`src/rtl/io_port_bank_pkg.sv`:
```
// Shared constants for the output port bank: status word bit positions and select sizing.
// No logic, no latency.
// No flow control; constants only.
package io_port_bank_pkg;

    localparam int IO_ST_EMPTY = 0;
    localparam int IO_ST_FULL  = 1;
    localparam int IO_ST_OVF   = 2;
    localparam int IO_ST_CNT   = 4;

    // A single channel still needs a 1-bit select so out-of-range writes can be expressed.
    function automatic int sel_width(input int n);
        return (n > 1) ? $clog2(n) : 1;
    endfunction

endpackage

```
`src/rtl/io_fifo.sv`:
```
// One output channel: circular buffer with occupancy count and sticky overflow flag.
// Latency: push visible at head one cycle later; pop retires head at the handshake edge.
// Backpressure: pushes to a full buffer are dropped (flag set) unless a pop frees the slot that cycle.
module io_fifo #(
    parameter int DATA_W = 8,
    parameter int DEPTH  = 4,
    parameter int CNT_W  = $clog2(DEPTH) + 1
) (
    input  logic              clk,
    input  logic              reset,
    input  logic              push_vld,
    input  logic [DATA_W-1:0] push_dat,
    input  logic              pop_rdy,
    input  logic              clr_ovf,
    output logic              pop_vld,
    output logic [DATA_W-1:0] pop_dat,
    output logic [CNT_W-1:0]  count,
    output logic              ovf
);
    localparam int PTR_W = $clog2(DEPTH);
    localparam logic [CNT_W-1:0] FULL_CNT = CNT_W'(DEPTH);

    logic [DATA_W-1:0] mem [DEPTH];
    logic [PTR_W-1:0]  rd_ptr;
    logic [PTR_W-1:0]  wr_ptr;
    logic              full;
    logic              pop;
    logic              push_ok;

    assign full    = (count == FULL_CNT);
    assign pop_vld = (count != '0);
    assign pop     = pop_vld & pop_rdy;
    assign push_ok = push_vld & (~full | pop);
    assign pop_dat = pop_vld ? mem[rd_ptr] : '0;

    always_ff @(posedge clk) begin
        if (reset) begin
            rd_ptr <= '0;
            wr_ptr <= '0;
            count  <= '0;
            ovf    <= 1'b0;
        end else begin
            if (push_ok) wr_ptr <= wr_ptr + PTR_W'(1);
            if (pop)     rd_ptr <= rd_ptr + PTR_W'(1);
            if (push_ok && !pop)
                count <= count + CNT_W'(1);
            else if (pop && !push_ok)
                count <= count - CNT_W'(1);
            // A dropped push outranks a same-cycle clear so the loss is never hidden.
            if (push_vld && full && !pop)
                ovf <= 1'b1;
            else if (clr_ovf)
                ovf <= 1'b0;
        end
    end

    // Storage is deliberately unreset; only the pointers define what is valid.
    always_ff @(posedge clk) begin
        if (!reset && push_ok)
            mem[wr_ptr] <= push_dat;
    end

endmodule

```
`src/rtl/io_port_bank.sv`:
```
// Bank of independent output ports fed from the data bus, each draining over valid/ready.
// Latency: write to port_valid is 1 cycle; status reflects state after the last edge.
// Backpressure: per-channel buffering; writes to a full channel drop and set the sticky overflow.
module io_port_bank
    import io_port_bank_pkg::*;
#(
    parameter int DATA_W   = 8,
    parameter int CHANNELS = 4,
    parameter int DEPTH    = 4,
    parameter int SEL_W    = sel_width(CHANNELS),
    parameter int CNT_W    = $clog2(DEPTH) + 1
) (
    input  logic                         clk,
    input  logic                         reset,
    input  logic                         wr_en,
    input  logic [SEL_W-1:0]             wr_sel,
    input  logic [DATA_W-1:0]            wr_data,
    input  logic [SEL_W-1:0]             st_sel,
    input  logic                         clr_ovf,
    output logic [DATA_W-1:0]            status,
    output logic [CHANNELS*DATA_W-1:0]   port_data,
    output logic [CHANNELS-1:0]          port_valid,
    input  logic [CHANNELS-1:0]          port_ready
);
    localparam logic [CNT_W-1:0] FULL_CNT = CNT_W'(DEPTH);

    logic [CNT_W-1:0]    ch_count [CHANNELS];
    logic [CHANNELS-1:0] ch_ovf;

    for (genvar i = 0; i < CHANNELS; i++) begin : g_ch
        logic push;
        logic clr;

        // Out-of-range selects match no channel, so those writes and clears vanish.
        assign push = wr_en   & (wr_sel == SEL_W'(i));
        assign clr  = clr_ovf & (st_sel == SEL_W'(i));

        io_fifo #(
            .DATA_W (DATA_W),
            .DEPTH  (DEPTH),
            .CNT_W  (CNT_W)
        ) u_fifo (
            .clk      (clk),
            .reset    (reset),
            .push_vld (push),
            .push_dat (wr_data),
            .pop_rdy  (port_ready[i]),
            .clr_ovf  (clr),
            .pop_vld  (port_valid[i]),
            .pop_dat  (port_data[i*DATA_W +: DATA_W]),
            .count    (ch_count[i]),
            .ovf      (ch_ovf[i])
        );
    end

    always_comb begin
        status = '0;
        for (int i = 0; i < CHANNELS; i++) begin
            if (st_sel == SEL_W'(i)) begin
                status[IO_ST_EMPTY]       = (ch_count[i] == '0);
                status[IO_ST_FULL]        = (ch_count[i] == FULL_CNT);
                status[IO_ST_OVF]         = ch_ovf[i];
                status[IO_ST_CNT +: CNT_W] = ch_count[i];
            end
        end
    end

endmodule

```
`config.mk`:
```
export PLATFORM = asap7
export DESIGN_NAME = io_port_bank
export DESIGN_NICKNAME = d
export VERILOG_FILES = /design/src/rtl/io_port_bank_pkg.sv /design/src/rtl/io_fifo.sv /design/src/rtl/io_port_bank.sv
export SDC_FILE = /design/constraint.sdc
export NUM_CORES = 1
export LEC_CHECK = 0
export ABC_AREA = 1
export BUFFER_PORTS_ARGS = -buffer_cell BUFx3_ASAP7_75t_R
export CORE_UTILIZATION = 50
export CORNER = BC
export CTS_CLUSTER_SIZE = 8
export DETAILED_ROUTE_END_ITERATION = 7
export PLACE_DENSITY = 0.7
export RECOVER_POWER = 50
export SYNTH_ARGS = -nofsm -noshare
export SYNTH_HDL_FRONTEND = slang
export SYNTH_HIERARCHICAL = 1
export SYNTH_MINIMUM_KEEP_SIZE = 0
export SYNTH_SLANG_ARGS = --single-unit
```
`constraint.sdc`:
```
# times in ps, capacitances in fF
create_clock -name clk -period 436 [get_ports clk]
set_clock_uncertainty 20 [all_clocks]
set_input_delay 130.8 -clock clk [delete_from_list [all_inputs] [get_ports clk]]
set_output_delay 130.8 -clock clk [all_outputs]
set_load 5 [all_outputs]
```
Word-level counts from Yosys, hierarchy flattened. Memories as Yosys holds them, arrays and structs flattened. A register that Yosys moved wholly into a read port is not among the register bits. Index checks and enable logic that the tools add are counted.

Input bits: 20. Logic and storage cells: 161. Bits in registers: 32. Memories: 4. RAM bits: 128.

Bitwise operators: 24. $add $sub $neg: 16. Reduce and logical (&&, ||, !) cells: 47. Multiplexer cells: 44. Equality and inequality tests: 10.

Memories: g_ch[0].u_fifo.mem (words 4, bits a word 8, read ports 1, clocked after memory_dff 1, wr ports 1, line io_fifo.sv:23) `logic [DATA_W-1:0] mem [DEPTH];`; g_ch[1].u_fifo.mem (words 4, bits a word 8, read ports 1, clocked after memory_dff 1, wr ports 1, line io_fifo.sv:23); g_ch[2].u_fifo.mem (words 4, bits a word 8, read ports 1, clocked after memory_dff 1, wr ports 1, line io_fifo.sv:23); g_ch[3].u_fifo.mem (words 4, bits a word 8, read ports 1, clocked after memory_dff 1, wr ports 1, line io_fifo.sv:23).

Operator list (number): $mux 3 (16); $mux 8 (4); $logic_and 1x1->1 (20); $add 2x1->2 const B (8); $and 1x1->1 (16); $mux 1 (16); $mux 2 (8); $reduce_bool 2->1 (8); $add 3x1->3 const B (4); $eq 3x3->1 const B (4); $logic_not 3->1 (4); $reduce_bool 3->1 (4); $sub 3x1->3 const B (4); $logic_not 1->1 (9); $eq 2x2->1 const B (4); $eq 2x1->1 const B (2); $logic_not 2->1 (2); $not 1->1 (4); $or 1x1->1 (4).

Longest topological paths before layout. Gate-level depths: netlist of run 1.

Depth in word-level cells: 8. Mapped depth: 11. Gate-level depth less buffers: 11.

Modules after synthesis. The synthesis of run 1 kept the hierarchy.

By module, submodules not included: io_fifo (times used 4, cells each 227, area an instance 30.385 um^2); io_port_bank (times used 1, cells each 74, area an instance 7.013 um^2).

Least setup slack after synthesis of run 1. No wires, ideal clock.

Kind: in2out. Start point: input port st_sel[1]. End point: output port status[1]. Setup slack: 87.7 ps. Path buffers: 0. Data arrival time: 197.5 ps. Required time: 285.2 ps. Stages: 5. Cell sequence: NOR2x1 -> NAND2x1 -> NOR2x1 -> NOR2x1 -> NAND2x1.

Word-level cells in the longest chain between the ends: 5. Elaborated cells on any way between the ends: 8. Those cells by class: 3 x eq/ne; 4 x mux; 1 x reduce/logical.

Ends and longest elaborated chain: start, declared (line io_port_bank.sv:18) `input logic [SEL_W-1:0] st_sel,`; $logic_not 2->1 (line io_port_bank.sv:59) `if (st_sel == SEL_W'(i)) begin`; $mux 3 (3 in series) (line io_port_bank.sv:59); $mux 3 (*) (line io_port_bank.sv:59); end, declared (line io_port_bank.sv:20) `output logic [DATA_W-1:0] status,`.

Every way passes the cells marked *; elsewhere a longest branch is shown, timed or not.

Worst setup path in the final report of run 1.
Start point: input port st_sel[1]. End point: output port status[2].

Same word-level chain as after synthesis.

==> results of run 1 <==
cell type report:
class,instances,area share (%)
clock buffers,23,3.193
inverters,71,2.778
well taps,118,2.512
flip-flops and latches,168,35.76
tie cells,2,0.06386
multi-input cells,690,50.65
clock inverters,9,0.8515
repair buffers,66,4.183
state kept, by name, summed over array words and instances (netlist names), named ones only:
signal and cells:
g_ch.u_fifo/wr_ptr 8, g_ch.u_fifo/rd_ptr 8, g_ch.u_fifo/count 12, g_ch.u_fifo/mem 128
g_ch.u_fifo/ovf 4
per-stage QoR:
stage | cell area (um2) | total power [mW] | utilization, %
after floorplan | 128.6 | 1.814 | -
after CTS | 137.7 | 2.580 | 54.09
after global placement | 132.2 | 2.053 | 51.91
after detailed placement | 132.2 | 2.057 | 51.91
after global routing | 137.0 | 2.643 | 53.80
final | 137.0 | 2.563 | 53.80
cells in the final DEF (no fill, tap or decap):
| cell | instances |
|---|---|
| INVx1 | 62 |
| OA21x2 | 148 |
| BUFx2 | 4 |
| INVx5 | 11 |
| BUFx4 | 1 |
| NAND2x2 | 6 |
| BUFx12 | 3 |
| NAND3x1 | 7 |
| AND3x1 | 15 |
| AOI22x1 | 1 |
| OR2x2 | 2 |
| NOR3x1 | 32 |
| BUFx4f | 2 |
| OAI21x1 | 25 |
| AND2x2 | 18 |
| BUFx3 | 63 |
| NOR2x1 | 90 |
| XOR2x2 | 4 |
| NAND2x1 | 153 |
| FAx1 | 4 |
| BUFx10 | 16 |
| TIELOx1 | 2 |
| INVx6 | 2 |
| NAND3x2 | 2 |
| AO21x1 | 132 |
| INVx8 | 4 |
| AOI21x1 | 43 |
| DFFHQNx1 | 168 |
| CKINVDCx5p33 | 1 |
| NOR2x2 | 8 |
critical path: stages:
cell	delay (ps)
BUFx3	23
NOR2x1	28
INVx1	15
OA21x2	19
AOI21x1	9
BUFx3	19
metal layers:
layer	GRT usage (%)	vias up
M3	17.14	268
M2	20.43	4413
M5	2.017	0
M6	0	0
M4	2.059	56
M1	-	3295
M7	0	-
path summary, 6_finish.rpt:
| path | start | endpoint | slack (ps) | depth (start not counted) |
|---|---|---|---|---|
| max reg2reg | g_ch[2].u_fifo/wr_ptr[0]$_SDFFE_PP0P_ | g_ch[2].u_fifo/mem[0][0]$_DFFE_PP_ | 176 | 4 |
| max | st_sel[1] | status[2] | 37 | 6 |
| min reg2reg | g_ch[0].u_fifo/mem[3][7]$_DFFE_PP_ | g_ch[0].u_fifo/mem[3][7]$_DFFE_PP_ | 25 | 2 |
| min | g_ch[0].u_fifo/mem[3][7]$_DFFE_PP_ | g_ch[0].u_fifo/mem[3][7]$_DFFE_PP_ | 25 | 2 |
cells by family after synthesis:
kind of cell / synth area share (%)
adders and majority gates: 0.6351
and+or+nand+nor: 26.37
AOI/OAI and AO/OA: 27.02
other: 0.03403
xor gates and xnor gates: 0.4990
buffers and inverters: 7.338
DFF: 38.11
power breakdown:
part           leakage, nW  internal (mW)  switching, mW
Sequential            23.3          0.757          0.100
Clock                 4.89          0.293          0.242
Combinational         55.4          0.507          0.664
Total                 83.6           1.56           1.01
==> impl_metrics.toml, run 1 <==
[critical_path]
cp_data_required_time_ps = 285
critPathCaptureType = "primary output"
critPathMaxFanout = 12
crit_type = "input port to primary output"
critPathLaunchType = "input port"
arrival_ps = 249

[detailed_routing]
vias = 8032
wl_m3_um = 1094
drt-total-wl_um = 2233
viasPerCell = 7.003
drtAntennaViolNets = 0
routedWlPerCell_um = 1.947
drt_iter0_markers = 119
dr.pass1.iters = 3
wl_m2_um = 961
wl_m4_um = 129
drcViolationCount = 0
routed.top_layer = "M5"

[synthesis]
seq_area_frac_synth_pct = 38.11
synthDominantCellAreaShare_pct = 38.11
synth_area_leader_cell = "DFFHQNx1"
synth_seq_cells = 168
synth_ff_type = "DFFHQNx1"
synthesis.area_um2 = 128.6
synthArstFlopShare_pct = 0
yosys.cell_count.top_type = "DFFHQNx1"
yosysUniqueCellTypes = 26
ys.warnings.count = 36
avgSynthCellArea_um2 = 0.1309
netlist_instances = 982
synth.area.top_cells = "DFFHQNx1 (38%), OA21x2 (12%), NAND2x1 (9.6%)"
ys_top_cells_by_count = "DFFHQNx1 (168), OA21x2 (148), NAND2x1 (141)"

[finish]
area_delta_synth_final_pct = 6.555
insertedDiodeCount = 0
n_fill_cell = 1313
drive_gt1_share_pct = 28.67
seq_area_um2 = 48.99
nets = 1040
layout.cells.non_filler = 1147
multi_input_area_um2 = 69.39

[timing]
holdWs_ps = 24.97
fmax_mhz = 2504
max_slew_margin_pct = 54.89
fin_crit_ps = 399.4
finalHoldViolCount = 0
tns_ps = 0
setup_ws_ps = 36.58
finalSetupViolations = 0
drv_slew = 0
worst_pin_slew_ps = 144.4
rsz0062_at_grt = "false"
fin_crit_sh_pct = 91.61

[clocking]
cts_resized = 0
clkTransAtPathRegs_ps = 13
worst_skew_pair.late_latency_ps = 63
cts_tree = "done"
htree_levels = 4
cts_setup_buffers = 0
postCtsHoldBufs = 0
cts_sinks = 168
clk_path_buf_depth = 2
cts_root_buf = "BUFx4"
numCtsBuffers = 17

[placement]
finalWeightedCongestion = 0.5308
hpwl_um = 1525
placed_cells = 1115
pre_cts_ws_ps = 38.50
io_buffer_count = 61

[floorplan]
die_area_um2 = 325.2
io_pins = 64
core.rowCount = 59
die_width_um = 18.03
fp.coreArea_um2 = 254.6
initial_utilization_pct = 50.49
die_h_um = 18.03

[power_and_ir_drop]
power_density_mw_per_mm2 = 18710
power_leakage_nw = 83.59
ir_drop_uv = 6963

[hold_path]
hold_path.class = "flop to flop"

[global_route]
grt_pass1_vias = 7441
grt.total_usage_pct = 8.535
overflow = 0
grt_max_degree = 21
grt_pass1_wl_um = 3614

[run_status]
status = "completed"

[run]
drv_cap = 0
No activity file was read; power rests on OpenSTA's default activity.
==> run 2, diff against run 1 <==
--- a/config.mk
+++ b/config.mk
@@ -5,7 +5,6 @@
 export SDC_FILE = /design/constraint.sdc
 export NUM_CORES = 1
 export LEC_CHECK = 0
-export ABC_AREA = 1
 export BUFFER_PORTS_ARGS = -buffer_cell BUFx3_ASAP7_75t_R
 export CORE_UTILIZATION = 50
 export CORNER = BC
==> run 2 against run 1 <==
Clock power rose by 6.9%; maximum frequency fell by 0.62%; flip-flop and latch count did not move; highest routed layer unchanged; sequential power fell by 6.4%; combinational power fell by 39%; area after synthesis fell by 1.6%; final cell count rose by 5.1%; critical path type unchanged; sequential share of layout area rose by 0.35 points.
==> impl_metrics.toml, run 2 <==
[global_route]
grt_pass1_vias = 7601
grt_pass1_wl_um = 3712
grt_max_degree = 33
overflow = 0
grt.total_usage_pct = 8.736

[floorplan]
fp.coreArea_um2 = 248.6
initial_utilization_pct = 50.89
die_h_um = 17.91
core.rowCount = 58
io_pins = 64
die_width_um = 17.91
die_area_um2 = 320.7

[clocking]
cts_tree = "done"
numCtsBuffers = 17
cts_root_buf = "BUFx4"
clk_path_buf_depth = 2
cts_sinks = 168
cts_setup_buffers = 0
htree_levels = 4
clkTransAtPathRegs_ps = 12
worst_skew_pair.late_latency_ps = 62
postCtsHoldBufs = 0
cts_resized = 0

[finish]
mostFrequentLayoutCell = "INVx1"
largestRegisters = "g_ch.u_fifo/mem: 128 flops, g_ch.u_fifo/count: 12 flops"
final_cell_mix = "INVx1 (186), DFFHQNx1 (168), AND3x1 (155)"
largest_register = "g_ch.u_fifo/mem"
insertedDiodeCount = 0
drive_gt1_share_pct = 31.65
largest_register_ffs = 128
nets = 1101
area_delta_synth_final_pct = 7.203

[power_and_ir_drop]
power_switching_mw = 0.6656
p_seq_share_pct = 38.4
switching_share_pct = 31.84
clkPwrFrac_pct = 27.4
ir_drop_uv = 5988
power_leakage_nw = 92.42
intPower_mw = 1.425
total_power_mw = 2.091
pwr-share-comb_pct = 34.3
power_density_mw_per_mm2 = 15410

[synthesis]
yosysUniqueCellTypes = 33
yosys.cell_count.top_type = "INVx1"
synth_ff_type = "DFFHQNx1"
avgSynthCellArea_um2 = 0.1219
ys.warnings.count = 36
netlist_instances = 1038
seq_area_frac_synth_pct = 38.72
synthDominantCellAreaShare_pct = 38.72
synthArstFlopShare_pct = 0
ys_top_cells_by_count = "INVx1 (186), DFFHQNx1 (168), AND3x1 (155)"
synth_area_leader_cell = "DFFHQNx1"
synthesis.area_um2 = 126.5
synth_seq_cells = 168
synth.area.top_cells = "DFFHQNx1 (39%), AND3x1 (11%), OA211x2 (7.4%)"

[detailed_routing]
routedWlPerCell_um = 1.933
drt_iter0_markers = 190
vias = 8614
viasPerCell = 7.143
drcViolationCount = 0
dr.pass1.iters = 4
drtAntennaViolNets = 0
drt-total-wl_um = 2331

[placement]
hpwl_um = 1568
finalWeightedCongestion = 0.5355
io_buffer_count = 61

[critical_path]
arrival_ps = 251
worstPathCellList = "BUFx3, AND2x2, AO33x2, OR3x2, BUFx3"
critPathCaptureType = "primary output"
path_buf_inv = 2
slowest_stage = "AO33x2"
r2r_setup_slack_ps = 151
crit_type = "input port to primary output"
r2r_cells = 8
reg2reg_from = "g_ch[3].u_fifo/count[0]$_SDFFE_PP0P_"
critPathLaunchType = "input port"
max_stage_delay_ps = 28
cp_top_family = "simple AND/OR/NAND/NOR gates"
cp_data_required_time_ps = 285
r2r-end = "g_ch[3].u_fifo/count[2]$_SDFFE_PP0P_"
critPathMaxFanout = 23
crit_top_cell = "BUFx3"

[timing]
fin_crit_ps = 401.9
max_slew_margin_pct = 76.55
rsz0062_at_grt = "false"
drv_slew = 0
worst_pin_slew_ps = 75.02
finalSetupViolations = 0
finalHoldViolCount = 0
tns_ps = 0
fin_crit_sh_pct = 92.18
fmax_mhz = 2488

[hold_path]
hold_path.class = "flop to flop"
min_to = "g_ch[3].u_fifo/mem[2][7]$_DFFE_PP_"
worstHoldPathCells = 2
hp-start = "g_ch[3].u_fifo/mem[2][7]$_DFFE_PP_"

[run_status]
status = "completed"

[run]
drv_cap = 0
## run 2: changes by cell type after synthesis, moves of 44 or more
cell	delta
NOR2x1	-70
OA21x2	-108
INVx1	+124
NAND2x1	-65
AO21x1	-44
OA211x2	+80
AND3x1	+140
## run 2: worst max-delay path by stage
| stage | startpoint | endpoint | slack (ps) | cells past startpoint |
|---|---|---|---|---|
| after global placement | st_sel[0] | status[0] | 35 | 5 |
| after global routing | st_sel[0] | status[1] | 30 | 5 |
| final | st_sel[0] | status[1] | 34 | 5 |
| after detailed placement | st_sel[0] | status[1] | 35 | 5 |
| after floorplan | st_sel[1] | status[0] | 75 | 4 |
| after CTS | st_sel[0] | status[1] | 35 | 5 |
## run 2: through the flow
step	hold WS [ps]	instances	cell area (um2)	setup WS, ps	util [%]
3_5_place_dp	24.66	1174	130.5	34.53	52.51
2_1_floorplan	23.65	1039	126.6	75.15	-
4_1_cts	25.34	1206	136.3	34.52	54.83
3_3_place_gp	24.52	1174	130.5	35.41	52.51
6_report	25.27	1206	135.6	34.08	54.56
5_1_grt	26.85	1206	135.6	30.08	54.56
## run 2: cell type report
type / instances / area (um2)
clock buffer: 29 / 5.540
clock inverter: 3 / 0.2187
fill: 1340 / 113.0
inverter: 186 / 8.136
multi-input combinational: 634 / 63.42
sequential: 168 / 48.99
tap: 116 / 3.383
tie: 2 / 0.08748
timing repair buffer: 68 / 5.861
## run 2: cells by family after synthesis
family,count (synthesis),synth area share [%]
simple gates,340,25.24
compound gates,270,22.17
buf+inv,235,10.66
flops,168,38.72
xor+xnor,20,2.535
fa+ha+maj,4,0.6453
other cells,1,0.03457
## run 2: metal layers
metal / wire length [um] / GRT usage (%) / share of wire, %
M2: 1032 / 22.71 / 44
M3: 1049 / 15.94 / 45
M4: 199 / 2.143 / 8.5
M5: 50 / 2.089 / 2.1
M6: 0 / 0 / 0
M7: 0 / 0 / 0
## run 2: tightest hold or removal path, delay by kind of cell, from the launching register on
family | cells | cell delay [ps]
DFF | 1 | 35
AOI/OAI and AO/OA | 1 | 15
buffers and inverters | 1 | 7
## run 2: power groups by stage
| stage | registers [mW] | logic, mW | clock network [mW] |
|---|---|---|---|
| 2_1_floorplan | 0.807 | 0.605 | 0 |
| 6_report | 0.802 | 0.717 | 0.572 |
| 4_1_cts | 0.802 | 0.721 | 0.575 |
| 3_5_place_dp | 0.820 | 0.719 | 0 |
| 3_3_place_gp | 0.820 | 0.717 | 0 |
| 5_1_grt | 0.807 | 0.748 | 0.591 |
